===== config.mk =====
export PLATFORM = ihp-sg13g2
export DESIGN_NAME = ms_ram_arb_flat
export DESIGN_NICKNAME = d
export VERILOG_FILES = /design/src/rtl/ms_ram_arb_pkg.sv /design/src/rtl/ms_ram_arb_if.sv /design/src/rtl/ms_rr_pick.sv /design/src/rtl/ms_ram_arb.sv /design/src/flat_wrapper.sv
export SDC_FILE = /design/constraint.sdc
export NUM_CORES = 1
export LEC_CHECK = 0
export BUFFER_PORTS_ARGS = -buffer_cell sg13g2_buf_1
export CAP_MARGIN = 5
export CORE_AREA = 20 20 222 225
export DETAILED_ROUTE_END_ITERATION = 10
export DIE_AREA = 0 0 242 245
export HOLD_SLACK_MARGIN = 0.02
export PLACE_DENSITY = 0.47
export RECOVER_POWER = 100
export SYNTH_ARGS = -nofsm -noshare
export SYNTH_HDL_FRONTEND = slang
export SYNTH_SLANG_ARGS = --single-unit

===== constraint.sdc =====
create_clock -name AClkH -period 2.7 [get_ports AClkH]
set_clock_uncertainty 0.15 [all_clocks]
set_input_delay 0.54 -clock AClkH [delete_from_list [all_inputs] [get_ports AClkH]]
set_output_delay 0.54 -clock AClkH [all_outputs]
set_load 0.02 [all_outputs]

===== src/rtl/ms_ram_arb_pkg.sv =====
// ms_ram_arb_pkg
//   Shared definitions for the data-RAM arbiter:
//   - bus field widths of the 64-bit data-RAM port (word address [31:3],
//     64-bit data, 8 byte lanes)
//   - TRrPick / RrPick: round-robin pick (rotate, find-first, un-rotate) for
//     up to CMaxMst requesters. Other arbiters can reuse it.
package ms_ram_arb_pkg;

  localparam int CAddrW   = 29;  // word address [31:3]
  localparam int CDataW   = 64;
  localparam int CBeW     = 8;   // one enable bit per byte lane
  localparam int CMaxMst  = 8;   // widest requester vector RrPick handles
  localparam int CMaxPtrW = 3;   // $clog2(CMaxMst)

  typedef struct packed {
    logic                found;
    logic [CMaxPtrW-1:0] idx;
  } TRrPick;

  // Returns the first requester at or after rrPtr, wrapping at mstCnt.
  // rrPtr must be below mstCnt. With no request: found=0, idx=0.
  function automatic TRrPick RrPick(input logic [CMaxMst-1:0]  req,
                                    input logic [CMaxPtrW-1:0] rrPtr,
                                    input int                  mstCnt);
    TRrPick                pick;
    logic   [CMaxMst-1:0]  rot;
    int                    src;
    pick = '0;
    rot  = '0;
    // Rotate so that the requester at rrPtr sits at bit 0.
    for (int k = 0; k < CMaxMst; k++) begin
      if (k < mstCnt) begin
        src = int'(rrPtr) + k;
        if (src >= mstCnt) src = src - mstCnt;
        rot[k] = req[src];
      end
    end
    // Find the first set bit. The loop runs downward, so the lowest set bit
    // is the one that survives. Then map it back to a master index.
    for (int k = CMaxMst - 1; k >= 0; k--) begin
      if (rot[k]) begin
        src = int'(rrPtr) + k;
        if (src >= mstCnt) src = src - mstCnt;
        pick.found = 1'b1;
        pick.idx   = CMaxPtrW'(src);
      end
    end
    return pick;
  endfunction

endpackage


===== src/rtl/ms_ram_arb_if.sv =====
// ms_ram_arb_if
//   Bus bundle between the CMstCnt masters, the arbiter and the data RAM.
//   Per-master fields are flattened: master i occupies slice [i*W +: W].
//   modport slave  : arbiter view (master requests in, RAM port out)
//   modport master : environment view (masters + RAM macro)
//   Signals:
//     AMstAddr/AMstMosi/AMstWrEn/AMstRdEn  per-master request
//     AMstMiso/AMstRdVld/AMstBusy          per-master response
//     ARamAddr/ARamMosi/ARamWrEn/ARamRdEn  shared RAM request
//     ARamMiso                             RAM read data (1-cycle latency)
interface ms_ram_arb_if
  import ms_ram_arb_pkg::*;
#(
  parameter int CMstCnt = 3
);

  logic [CMstCnt*CAddrW-1:0] AMstAddr;
  logic [CMstCnt*CDataW-1:0] AMstMosi;
  logic [CMstCnt*CBeW-1:0]   AMstWrEn;
  logic [CMstCnt*CBeW-1:0]   AMstRdEn;
  logic [CMstCnt*CDataW-1:0] AMstMiso;
  logic [CMstCnt-1:0]        AMstRdVld;
  logic [CMstCnt-1:0]        AMstBusy;

  logic [CAddrW-1:0]         ARamAddr;
  logic [CDataW-1:0]         ARamMosi;
  logic [CBeW-1:0]           ARamWrEn;
  logic [CBeW-1:0]           ARamRdEn;
  logic [CDataW-1:0]         ARamMiso;

  modport slave (
    input  AMstAddr, AMstMosi, AMstWrEn, AMstRdEn, ARamMiso,
    output AMstMiso, AMstRdVld, AMstBusy,
    output ARamAddr, ARamMosi, ARamWrEn, ARamRdEn
  );

  modport master (
    output AMstAddr, AMstMosi, AMstWrEn, AMstRdEn, ARamMiso,
    input  AMstMiso, AMstRdVld, AMstBusy,
    input  ARamAddr, ARamMosi, ARamWrEn, ARamRdEn
  );

endinterface


===== src/rtl/ms_rr_pick.sv =====
// ms_rr_pick
//   Combinational round-robin priority encoder.
//   AReq    in  CMstCnt  request vector
//   APtr    in  CPtrW    highest-priority index (must be < CMstCnt)
//   AWinner out CPtrW    granted index (0 when AFound=0)
//   AFound  out 1        at least one request present
module ms_rr_pick
  import ms_ram_arb_pkg::*;
#(
  parameter int CMstCnt = 3,
  parameter int CPtrW   = 3
) (
  input  logic [CMstCnt-1:0] AReq,
  input  logic [CPtrW-1:0]   APtr,
  output logic [CPtrW-1:0]   AWinner,
  output logic               AFound
);

  TRrPick pick;

  always_comb begin
    pick    = RrPick(CMaxMst'(AReq), CMaxPtrW'(APtr), CMstCnt);
    AFound  = pick.found;
    AWinner = CPtrW'(pick.idx);
  end

endmodule


===== src/rtl/ms_ram_arb.sv =====
// ms_ram_arb
//   Round-robin arbiter that shares one 64-bit data-RAM port between
//   CMstCnt masters (cores, debug loader, DMA).
//   AClkH    in  system clock
//   AResetHN in  asynchronous active-low reset
//   AClkHEn  in  clock enable; state advances only when 1
//   ABus     slave modport of ms_ram_arb_if (master requests/responses and
//            the shared RAM port)
//   Each enabled cycle, one requester is granted and drives the RAM port in
//   the same cycle. The other requesters see AMstBusy and must hold their
//   request. Read data returns one enabled cycle later and goes only to the
//   master that issued the read.
module ms_ram_arb
  import ms_ram_arb_pkg::*;
#(
  parameter int CMstCnt = 3,
  parameter int CPtrW   = 3
) (
  input  logic         AClkH,
  input  logic         AResetHN,
  input  logic         AClkHEn,
  ms_ram_arb_if.slave  ABus
);

  logic [CMstCnt-1:0] req;
  logic [CPtrW-1:0]   winner;
  logic               found;
  logic               grant;
  logic [CPtrW-1:0]   nextPtr;

  logic [CAddrW-1:0]  selAddr;
  logic [CDataW-1:0]  selMosi;
  logic [CBeW-1:0]    selWrEn;
  logic [CBeW-1:0]    selRdEn;

  logic [CPtrW-1:0]   rrPtr;
  logic [CPtrW-1:0]   rdOwn;
  logic               rdPend;
  logic [CMstCnt-1:0] rdVld;

  // A master requests when any byte lane is enabled for read or write.
  // NOTE: every signal written in an always_comb gets a default before the
  // loop/branches; a path that leaves a signal unassigned infers a latch.
  always_comb begin
    req = '0;
    for (int i = 0; i < CMstCnt; i++) begin
      req[i] = (|ABus.AMstWrEn[i*CBeW +: CBeW]) | (|ABus.AMstRdEn[i*CBeW +: CBeW]);
    end
  end

  ms_rr_pick #(
    .CMstCnt (CMstCnt),
    .CPtrW   (CPtrW)
  ) uPick (
    .AReq    (req),
    .APtr    (rrPtr),
    .AWinner (winner),
    .AFound  (found)
  );

  // Winner's fields, selected by a decoded compare so that no index ever
  // points past the last master.
  always_comb begin
    selAddr = '0;
    selMosi = '0;
    selWrEn = '0;
    selRdEn = '0;
    for (int i = 0; i < CMstCnt; i++) begin
      if (winner == CPtrW'(i)) begin
        selAddr = ABus.AMstAddr[i*CAddrW +: CAddrW];
        selMosi = ABus.AMstMosi[i*CDataW +: CDataW];
        selWrEn = ABus.AMstWrEn[i*CBeW +: CBeW];
        selRdEn = ABus.AMstRdEn[i*CBeW +: CBeW];
      end
    end
  end

  // A grant only reaches the RAM when the clock is enabled and reset is
  // released. Otherwise every requester is stalled.
  assign grant = found & AClkHEn & AResetHN;

  always_comb begin
    ABus.ARamAddr = grant ? selAddr : '0;
    ABus.ARamMosi = grant ? selMosi : '0;
    ABus.ARamWrEn = grant ? selWrEn : '0;
    ABus.ARamRdEn = grant ? selRdEn : '0;
    ABus.AMstBusy = '0;
    for (int i = 0; i < CMstCnt; i++) begin
      ABus.AMstBusy[i] = req[i] & ~(grant & (winner == CPtrW'(i)));
    end
  end

  assign nextPtr = (winner == CPtrW'(CMstCnt - 1)) ? '0 : winner + CPtrW'(1);

  // NOTE: sequential state uses non-blocking assignments only, so every
  // register samples pre-edge values regardless of statement order.
  always_ff @(posedge AClkH or negedge AResetHN) begin
    if (!AResetHN) begin
      rrPtr  <= '0;
      rdOwn  <= '0;
      rdPend <= 1'b0;
    end else if (AClkHEn) begin
      if (found) rrPtr <= nextPtr;
      rdPend <= found & (|selRdEn);
      rdOwn  <= winner;
    end
  end

  // Read return: RAM data goes to the owner of the previous read grant. All
  // other masters see zero.
  always_comb begin
    rdVld         = '0;
    ABus.AMstMiso = '0;
    for (int i = 0; i < CMstCnt; i++) begin
      rdVld[i] = rdPend & (rdOwn == CPtrW'(i));
      ABus.AMstMiso[i*CDataW +: CDataW] = rdVld[i] ? ABus.ARamMiso : '0;
    end
    ABus.AMstRdVld = rdVld;
  end

endmodule


===== src/flat_wrapper.sv =====
// flat-port wrapper written by rule: the top's interface ports become plain ports
module ms_ram_arb_flat import ms_ram_arb_pkg::*;
#(
  parameter int CMstCnt = 3,
  parameter int CPtrW   = 3
)
  (AClkH, AResetHN, AClkHEn, ABus_AMstAddr, ABus_AMstMosi, ABus_AMstWrEn, ABus_AMstRdEn, ABus_ARamMiso, ABus_AMstMiso, ABus_AMstRdVld, ABus_AMstBusy, ABus_ARamAddr, ABus_ARamMosi, ABus_ARamWrEn, ABus_ARamRdEn);
  ms_ram_arb_if #(.CMstCnt(CMstCnt)) ABus_i ();
  input  logic AClkH;
  input  logic AResetHN;
  input  logic AClkHEn;
  input wire logic [$bits(ABus_i.AMstAddr)-1:0] ABus_AMstAddr;
  input wire logic [$bits(ABus_i.AMstMosi)-1:0] ABus_AMstMosi;
  input wire logic [$bits(ABus_i.AMstWrEn)-1:0] ABus_AMstWrEn;
  input wire logic [$bits(ABus_i.AMstRdEn)-1:0] ABus_AMstRdEn;
  input wire logic [$bits(ABus_i.ARamMiso)-1:0] ABus_ARamMiso;
  output wire logic [$bits(ABus_i.AMstMiso)-1:0] ABus_AMstMiso;
  output wire logic [$bits(ABus_i.AMstRdVld)-1:0] ABus_AMstRdVld;
  output wire logic [$bits(ABus_i.AMstBusy)-1:0] ABus_AMstBusy;
  output wire logic [$bits(ABus_i.ARamAddr)-1:0] ABus_ARamAddr;
  output wire logic [$bits(ABus_i.ARamMosi)-1:0] ABus_ARamMosi;
  output wire logic [$bits(ABus_i.ARamWrEn)-1:0] ABus_ARamWrEn;
  output wire logic [$bits(ABus_i.ARamRdEn)-1:0] ABus_ARamRdEn;
  assign ABus_i.AMstAddr = ABus_AMstAddr;
  assign ABus_i.AMstMosi = ABus_AMstMosi;
  assign ABus_i.AMstWrEn = ABus_AMstWrEn;
  assign ABus_i.AMstRdEn = ABus_AMstRdEn;
  assign ABus_i.ARamMiso = ABus_ARamMiso;
  assign ABus_AMstMiso = ABus_i.AMstMiso;
  assign ABus_AMstRdVld = ABus_i.AMstRdVld;
  assign ABus_AMstBusy = ABus_i.AMstBusy;
  assign ABus_ARamAddr = ABus_i.ARamAddr;
  assign ABus_ARamMosi = ABus_i.ARamMosi;
  assign ABus_ARamWrEn = ABus_i.ARamWrEn;
  assign ABus_ARamRdEn = ABus_i.ARamRdEn;
  ms_ram_arb #(.CMstCnt(CMstCnt), .CPtrW(CPtrW)) u_core (.AClkH(AClkH), .AResetHN(AResetHN), .AClkHEn(AClkHEn), .ABus(ABus_i));
endmodule

Yosys cells after proc, flatten, opt, wreduce, memory -nomap -nowiden
Index checks and enable logic that the tools add are counted.
Operators by class
  $add $sub $neg: 6
  order comparisons: 6
  equality and inequality tests: 4
  multiplexer cells: 35
  bitwise logic cells: 18
  reduce and logical (&&, ||, !) cells: 10
Operator list (count)
  64-bit 2-to-1 mux: 7
  29-bit 2-to-1 mux: 4
  32-bit by 5-bit < comparator with 1-bit output, second input constant: 3
  32-bit 2-to-1 mux: 3
  8-bit 2-to-1 mux: 8
  8-bit OR reduction: 7
  1-bit AND: 12
  4-bit 2-to-1 mux: 3
  4-bit by 2-bit subtractor with 5-bit output, second input constant: 2
  1-bit binary-select mux with 3-bit select: 3
  4-bit by 2-bit greater-or-equal comparator with 1-bit output, second input constant: 2
  3-bit by 1-bit == test with 1-bit output, second input constant: 2
  3-bit by 2-bit == test with 1-bit output, second input constant: 2
  3-bit logical NOT: 2
  1-bit 2-to-1 mux: 6
  3-bit by 1-bit adder with 4-bit output, second input constant: 1
  3-bit by 2-bit adder with 4-bit output, second input constant: 1
  3-bit by 2-bit subtractor with 4-bit output, second input constant: 1
  3-bit by 1-bit adder with 3-bit output, second input constant: 1
  3-bit by 2-bit greater-or-equal comparator with 1-bit output, second input constant: 1
  3-bit 2-to-1 mux: 1
  1-bit inverter: 3
  1-bit bitwise OR: 3
  2-bit AND reduction: 1
Storage, ports and cells
  bits in registers: 7
  input port bits: 394
  logic and storage cells: 82

Longest topological paths before layout
Gate-level depths: netlist of run 1.
  depth after elaboration: 15
  gate-level depth with buffers: 11
  depth with buffers taken out: 7

Modules after synthesis
A second synthesis of run 1 with hierarchy kept.
Unflattened totals
  cells, all modules: 713
  area total of the unflattened synthesis: 8362.2 µm²
Modules (own cells, without submodules)
  ms_ram_arb: times used 1, cells an instance 692, area an instance 8179.0 µm², seq. area each 342.9 µm²
  ms_rr_pick: times used 1, cells an instance 21, area an instance 183.2 µm², seq. area each 0.0 µm²

Least setup slack after synthesis of run 1
No wires, ideal clock.
  path type: in2out
  start: input port ABus_AMstWrEn[21]
  end: output port ABus_ARamMosi[10]
  arrival: 1.680 ns
  data required time: 2.010 ns
  setup slack: 0.330 ns
  stages: 10
  cells stage by stage: nor4_2 nand4_1 buf_4 a221oi_1 buf_4 or2_1 buf_8 buf_4 a22oi_1 a21oi_1
Between the ends
  cells in the longest elaborated chain, start to end: 13
  elaborated cells between the ends (all ways): 23
  classes of those cells: eq/ne (2); mux (16); bitwise (3); reduce/logical (2)
Ends and longest elaborated chain
  start, declared: RTL line flat_wrapper.sv:14  | input wire logic [$bits(ABus_i.AMstWrEn)-1:0] ABus_AMstWrEn;
  8-bit OR reduction *: RTL line ms_ram_arb.sv:47  | req[i] = (|ABus.AMstWrEn[i*CBeW +: CBeW]) | (|ABus.AMstRdEn[i*CBeW +: CBeW]);
  1-bit bitwise OR *: RTL line ms_ram_arb.sv:47
  1-bit binary-select mux with 3-bit select: RTL line ms_ram_arb_pkg.sv:35  | rot[k] = req[src];
  1-bit 2-to-1 mux (implied by the code) (2 in a row): RTL line ms_ram_arb_pkg.sv:35
  4-bit 2-to-1 mux (2 in a row): RTL line ms_ram_arb_pkg.sv:41  | if (rot[k]) begin
  4-bit 2-to-1 mux *: RTL line ms_ram_arb_pkg.sv:41
  3-bit logical NOT: RTL line ms_ram_arb.sv:69  | if (winner == CPtrW'(i)) begin
  64-bit 2-to-1 mux (3 in a row): RTL line ms_ram_arb.sv:69
  64-bit 2-to-1 mux *: RTL line ms_ram_arb.sv:84  | ABus.ARamMosi = grant ? selMosi : '0;
  end, declared: RTL line flat_wrapper.sv:21  | output wire logic [$bits(ABus_i.ARamMosi)-1:0] ABus_ARamMosi;
Every way passes the cells marked *; elsewhere a longest branch is shown, timed or not. The select of a mux whose other input is x is not followed.

Worst setup path after layout of run 1
  start: input port ABus_AMstWrEn[6]
  end: output port ABus_ARamWrEn[2]
Between the ends
  cells in the longest elaborated chain, start to end: 13
  elaborated cells between the ends (all ways): 23
  classes of those cells: eq/ne (2); mux (16); bitwise (3); reduce/logical (2)
Ends and longest elaborated chain
  8-bit OR reduction *: RTL line ms_ram_arb.sv:47
  1-bit bitwise OR *: RTL line ms_ram_arb.sv:47
  1-bit binary-select mux with 3-bit select: RTL line ms_ram_arb_pkg.sv:35
  1-bit 2-to-1 mux (implied by the code) (2 in a row): RTL line ms_ram_arb_pkg.sv:35
  4-bit 2-to-1 mux (2 in a row): RTL line ms_ram_arb_pkg.sv:41
  4-bit 2-to-1 mux *: RTL line ms_ram_arb_pkg.sv:41
  3-bit logical NOT: RTL line ms_ram_arb.sv:69
  8-bit 2-to-1 mux (3 in a row): RTL line ms_ram_arb.sv:69
  8-bit 2-to-1 mux *: RTL line ms_ram_arb.sv:85  | ABus.ARamWrEn = grant ? selWrEn : '0;
  end, declared: RTL line flat_wrapper.sv:22  | output wire logic [$bits(ABus_i.ARamWrEn)-1:0] ABus_ARamWrEn;
Marks and branches as above.

==> flow_summary.json, run 1 <==
{
  "final_period_util": 1.017,
  "detailed_place_hpwl_um": 45590,
  "route.layer.metal2.wl_um": 24560,
  "detailroute.via_count": 8051,
  "design_power_total_w": 0.004889,
  "design.core.area_um2": 40390,
  "detail_route.drc_violations": 0,
  "layout.cells.most_common": "buf_1",
  "final_nets": 1854,
  "comb_power_share": 0.946,
  "crit_slowest_cell": "nand4_1",
  "syn2layout_area_growth_pct": 106.2,
  "endpoint_kind": "primary output",
  "global_route.usage.total": 0.1030,
  "placementRows": 53,
  "synth_cell_types": 26,
  "grt_setup_unrepaired": "yes",
  "cts.clk_slew.worst_paths_ns": 0.02,
  "mostFrequentLayoutCells": "buf_1, and2_1, buf_8",
  "grt-ovfl-total": 0,
  "p_int_w": 0.002512,
  "start_util": 0.1858,
  "swShare": 0.4858,
  "register_area_um2": 244.9,
  "final_max_slew_viols": 0,
  "firstDrtPassIters": 5,
  "synth_warnings": 1,
  "numPlacedInstances": 1440,
  "timing_worst_slew_pin_value_ns": 0.5813,
  "floorplan.tapcells": 0,
  "max-slew-margin-rel": 0.7682,
  "path_class": "primary input to primary output",
  "dpl-instance-area_um2": 13070,
  "finalInstanceArea_um2": 15470,
  "cp-start-kind": "primary input",
  "post_dr_vias_cell": 5.518,
  "syn-num-nets": 1073,
  "power_per_cell_area_nw_per_um2": 316.0,
  "die_height_um": 245,
  "ioPinCount": 701,
  "mean_instance_size_in_the_synthesized_netlist_um2": 11.05,
  "grt_start_max_net_pins": 9,
  "fin_crit_ns": 2.745,
  "max_stage_delay_ns": 0.23,
  "fin_ws_ns": -0.04495,
  "design.die.area_um2": 59290,
  "antenna_violating_nets_left": 0,
  "grt_first_pass_wirelength_um": 67060,
  "hold_viol": 0,
  "path_cells": "buf_2 -> nor4_2 -> nand4_1 -> buf_2 -> a22oi_1 -> and2_2 -> buf_8 -> buf_8 -> buf_2 -> a22oi_1 -> a21oi_2 -> buf_8",
  "post_synth_instance_area_um2": 7503,
  "number_of_buffers_inserted_during_clock_tree_synthesis": 3,
  "synth_seq_area_share": 0.03267,
  "clock_tree.root_cell": "buf_8",
  "first_iter_violations": 653,
  "fin_cells": 1459,
  "postSynthRegisterBits": 5,
  "total_switching_power_w": 0.002375,
  "whs_path_depth": 2,
  "drv_fanout": 0,
  "drv.max_cap_violation_count": 0,
  "finalSetupViolCount": 11,
  "metal4WireLength_um": 2404,
  "worstPathRequired_ns": 2.01,
  "cts_tree": "done",
  "layout-drive-gt1-share": 0.2625,
  "fmax_mhz": 364.3,
  "failed_checks": "setup timing",
  "clock_path_buffers": 2,
  "syn_inst": 679,
  "clock_h_tree_levels": 1,
  "average_wire_per_standard_cell_um": 34.75,
  "vdd_drop_max_uv": 6283,
  "seq_power_share": 0.032,
  "share_clk_of_total_power": 0.022,
  "fill_cells": 2686,
  "layout.core_utilization": 0.3830,
  "worst_reg_to_reg_path_cell_count": 10,
  "critPathArrivalTime_ns": 2.05,
  "crit_fanout": 8,
  "chipWidth_um": 242,
  "postRouteWirelength_um": 50700,
  "insertion_delay_ns": 0.12,
  "hold_ws_ns": 0.1547,
  "gpl.final_weighted_congestion": 0.6892,
  "run_status": "finished, violations left",
  "cts_num_sinks": 5,
  "antenna_cells": 0,
  "p_leak_nw": 1696,
  "multiInputGateArea_um2": 6236,
  "wl_metal3_um": 23150,
  "io_buffers": 700,
  "grt_antenna_before_repair": 0,
  "first_global_vias": 7704,
  "dr.max_layer_used": "Metal5",
  "timing.hold.worst.class": "register to register"
}
-- sequential cells by signal (all words and copies together), names as in the netlist --
register and flops:
u_core.rrPtr 2, u_core.rdOwn 2, u_core.rdPend 1
-- cell type report --
cell class	instances	share of cell area
repair buffers	856	0.5719
clock inverters	1	0.0003519
flip-flops and latches	5	0.01583
multi-input cells	582	0.4031
clock buffers	3	0.004574
inverters	12	0.004222
-- cell families after synthesis --
logic type / count (synthesis) / share of synthesized area
AOI/OAI and AO/OA: 243 / 0.3713
and+or+nand+nor: 338 / 0.4058
muxes: 1 / 0.002420
DFF: 5 / 0.03267
buffers and inverters: 92 / 0.1878
-- path summary, 6_finish.rpt --
path / start / slack, ns / endpoint
setup / recovery: ABus_AMstWrEn[6] / -0.04 / ABus_ARamWrEn[2]
min in group asynchronous: AResetHN / 0.56 / u_core.rrPtr[0]$_DFFE_PN0P_
max in group asynchronous: AResetHN / 1.82 / u_core.rdOwn[0]$_DFFE_PN0P_
hold / removal: u_core.rdPend$_DFFE_PN0P_ / 0.15 / u_core.rdPend$_DFFE_PN0P_
setup reg to reg: u_core.rrPtr[1]$_DFFE_PN0P_ / 0.92 / u_core.rdPend$_DFFE_PN0P_
hold reg to reg: u_core.rdPend$_DFFE_PN0P_ / 0.15 / u_core.rdPend$_DFFE_PN0P_
-- routing by layer --
layer,GRT usage,vias up
Metal5,0.003911,-
Metal4,0.004989,25
Metal3,0.1650,337
Metal2,0.2461,3762
Metal1,-,3927
-- synthesized netlist by cell type, drive strengths merged --
master | instances | area share
a21o | 1 | 0.0017
a21oi | 118 | 0.19
a221oi | 1 | 0.0019
a22oi | 113 | 0.16
and2 | 199 | 0.24
and3 | 1 | 0.0017
buf | 80 | 0.18
dfrbpq | 5 | 0.033
inv | 12 | 0.0087
mux2 | 1 | 0.0024
nand2 | 104 | 0.10
nand2b | 5 | 0.0060
nand3 | 1 | 0.0012
nand4 | 7 | 0.010
nor2 | 3 | 0.0029
nor2b | 2 | 0.0024
nor3 | 2 | 0.0024
nor4 | 13 | 0.036
o21ai | 10 | 0.012
or2 | 1 | 0.0012
-- power by group through the flow --
stage | sequential [W] | combinational [W] | clock (W)
global route | 0.000156 | 0.00492 | 0.000115
detailed placement | 0.000154 | 0.00363 | 0
CTS | 0.000154 | 0.00370 | 0.000110
floorplan | 0.000146 | 0.00243 | 0
global placement | 0.000154 | 0.00365 | 0
finish | 0.000154 | 0.00463 | 0.000110
-- metrics by stage --
step	TNS, ns	setup slack (ns)
finish	-0.1494	-0.04495
CTS	0	0.002891
detailed placement	-6.365	-0.2683
global route	-4.153	-0.1189
floorplan	0	0.3300
global placement	-0.6731	-0.04449
-- timing repair --
| item | CTS | global route |
|---|---|---|
| pin swaps | 4 | 51 |
| gates resized for setup | 38 | 312 |
| hold buffers | 0 | 0 |
| cloned | 0 | 0 |
| setup buffers | 10 | 7 |
| setup endpoints to repair | 34 | 111 |
-- worst max-delay path, delay by kind of cell --
kind | cells | cell delay (ns)
buffers and inverters | 6 | 0.61
AND/OR/NAND/NOR | 3 | 0.56
AO/OA/AOI/OAI | 3 | 0.34
(Power assumes the default switching activity.)
==> inputs of run 2 (changes only) <==
Settings changed: REMOVE_ABC_BUFFERS from default to 1.
==> run 2 against run 1 <==
  * Register-to-register slack gained 0.06 ns
  * Clock power is essentially flat
  * Die area is the same
  * First-iteration DRC count shrank 42%
  * Highest routed layer unchanged
  * Non-clock buffer count grew 29
  * Critical endpoint is now ABus_ARamAddr[9]
  * Largest cell class unchanged
  * The flow now finishes without violations
  * Power grew 11%
  * Sequential power is essentially flat
  * Worst setup slack gained 0.061 ns
  * Hold slack lost 0.0023 ns
  * Cell area grew 7.0%
  * Fmax grew 2.3%
==> flow_summary.json, run 2 (same netlist as run 1, synthesis figures left out) <==
{
  "run_status": "finished clean",
  "final_period_util": 0.9941,
  "firstDrtPassIters": 5,
  "postRouteWirelength_um": 50780,
  "clock_h_tree_levels": 1,
  "dpl-instance-area_um2": 13330,
  "grt_setup_unrepaired": "yes",
  "grt_antenna_before_repair": 0,
  "cts_num_sinks": 5,
  "grt_first_pass_wirelength_um": 67890,
  "finalInstanceArea_um2": 16550,
  "fill_cells": 2608,
  "worstPathRequired_ns": 2.01,
  "layout-drive-gt1-share": 0.2587,
  "antenna_violating_nets_left": 0,
  "hold_path.startpoint": "u_core.rdPend$_DFFE_PN0P_",
  "hold-path-endpoint": "u_core.rdPend$_DFFE_PN0P_",
  "vdd_drop_max_uv": 9819,
  "cts.clk_slew.worst_paths_ns": 0.02,
  "design.die.area_um2": 59290,
  "mostFrequentLayoutCells": "buf_1, and2_1, buf_8",
  "final_max_slew_viols": 0,
  "grt_start_max_net_pins": 9,
  "antenna_cells": 0,
  "largest_regs": "u_core.rdOwn (2), u_core.rrPtr (2), u_core.rdPend (1)",
  "detail_route.drc_violations": 0,
  "route.layer.metal2.wl_um": 23890,
  "first_iter_violations": 377,
  "finalSetupViolCount": 0,
  "design.core.area_um2": 40390,
  "timing.hold.worst.class": "register to register",
  "grt-ovfl-total": 0,
  "average_wire_per_standard_cell_um": 34.13,
  "global_route.usage.total": 0.1040,
  "final_nets": 1883,
  "fmax_mhz": 372.6,
  "clock_tree.root_cell": "buf_8",
  "timing_worst_slew_pin_value_ns": 0.5091,
  "detailed_place_hpwl_um": 45560,
  "whs_path_depth": 2,
  "detailroute.via_count": 7910,
  "die_height_um": 245,
  "fin_crit_ns": 2.684,
  "floorplan.tapcells": 0,
  "first_global_vias": 7885,
  "start_util": 0.1858,
  "placementRows": 53,
  "max-slew-margin-rel": 0.7970,
  "cp-start-kind": "primary input",
  "place_ws_ns": -0.4161,
  "clock_path_buffers": 2,
  "power_per_cell_area_nw_per_um2": 328.8,
  "metal4WireLength_um": 1310,
  "drv.max_cap_violation_count": 0,
  "post_dr_vias_cell": 5.316,
  "reg2reg_setup_slack_ns": 0.98,
  "globalRoutemetal4Util": 0.001591,
  "io_buffers": 700,
  "worst_reg_to_reg_path_cell_count": 10,
  "layout.cells.most_common": "buf_1",
  "reg2reg_to": "u_core.rdPend$_DFFE_PN0P_",
  "globalRoute.busiestLayer": "Metal2",
  "chipWidth_um": 242,
  "number_of_buffers_inserted_during_clock_tree_synthesis": 3,
  "critPathArrivalTime_ns": 1.99,
  "ioPinCount": 701,
  "use_metal3": 0.1809,
  "syn2layout_area_growth_pct": 120.6,
  "hold_viol": 0,
  "crit_fanout": 8,
  "endpoint_kind": "primary output",
  "r2r_start": "u_core.rrPtr[1]$_DFFE_PN0P_",
  "p_leak_nw": 1658,
  "drv_fanout": 0,
  "insertion_delay_ns": 0.12,
  "cts_tree": "done",
  "gpl.final_weighted_congestion": 0.7087,
  "wl_metal3_um": 25470,
  "path_class": "primary input to primary output",
  "fin_ws_ns": 0.01601,
  "globalRoutemetal2Util": 0.2378
}
[run 2: cell count changes in the layout (fill, tap and decap cells not counted), moves of 6 or more]
cell	delta
buf_1	+29
buf_2	-26
buf_16	+22
buf_8	+6
nand2_1	-6
nand2_2	+6
[run 2: per-layer routing]
| metal | up-vias | part of all wire |
|---|---|---|
| Metal5 | - | 0.0022 |
| Metal4 | 8 | 0.026 |
| Metal3 | 204 | 0.50 |
| Metal2 | 3703 | 0.47 |
| Metal1 | 3995 | - |
[run 2: area by class of cell]
cell class | count | area, um2 | area share
inverter | 12 | 65.32 | 0.003946
clock inverter | 1 | 5.443 | 0.0003288
sequential | 5 | 244.9 | 0.01480
clock buffer | 3 | 70.76 | 0.004275
multi-input combinational | 582 | 6234 | 0.3766
timing repair buffer | 885 | 9932 | 0.6000
[run 2: worst max path at each step]
stage / start / to / slack [ns] / depth (start not counted)
CTS: ABus_AMstWrEn[16] / ABus_ARamMosi[21] / -0.05 / 13
global placement: ABus_AMstWrEn[21] / ABus_ARamMosi[19] / -0.14 / 11
global route: ABus_AMstWrEn[21] / ABus_ARamAddr[9] / -0.14 / 13
floorplan: ABus_AMstWrEn[17] / ABus_ARamAddr[28] / -2.66 / 6
detailed placement: ABus_AMstWrEn[21] / ABus_ARamAddr[4] / -0.42 / 14
finish: ABus_AMstWrEn[21] / ABus_ARamAddr[9] / 0.02 / 13
[run 2: timing repair]
item                                    in CTS  in global routing
hold buffers                                 0                  0
resized for setup                          152                246
pin swaps                                  106                132
cloned                                       0                  0
endpoints found under the setup margin     108                112
setup buffers                               12                 11
[run 2: metrics by stage]
step	setup TNS, ns	std cells	total power (W)	hold slack [ns]	utilization
2_1_floorplan	-317.67	599	0.002150	0.1254	-
3_3_place_gp	-5.798	1461	0.003853	0.1447	0.3293
3_5_place_dp	-16.64	1465	0.003853	0.1468	0.3301
4_1_cts	-0.9448	1479	0.004455	0.1525	0.3616
5_1_grt	-6.242	1488	0.005754	0.1698	0.4098
6_report	0	1488	0.005443	0.1524	0.4098
[run 2: critical path: stages]
cell	delay, ns
buf_16	0.06
nor4_2	0.22
nand4_1	0.13
buf_2	0.12
a221oi_1	0.15
or2_1	0.15
buf_8	0.10
buf_16	0.08
buf_16	0.07
buf_16	0.07
a22oi_1	0.09
a21oi_2	0.11
buf_8	0.10
[run 2: power by group]
part | internal (W) | switching (W) | total, W
clock | 0.0000824 | 0.0000254 | 0.000109
sequential | 0.000136 | 0.0000164 | 0.000153
combinational | 0.00278 | 0.00240 | 0.00518
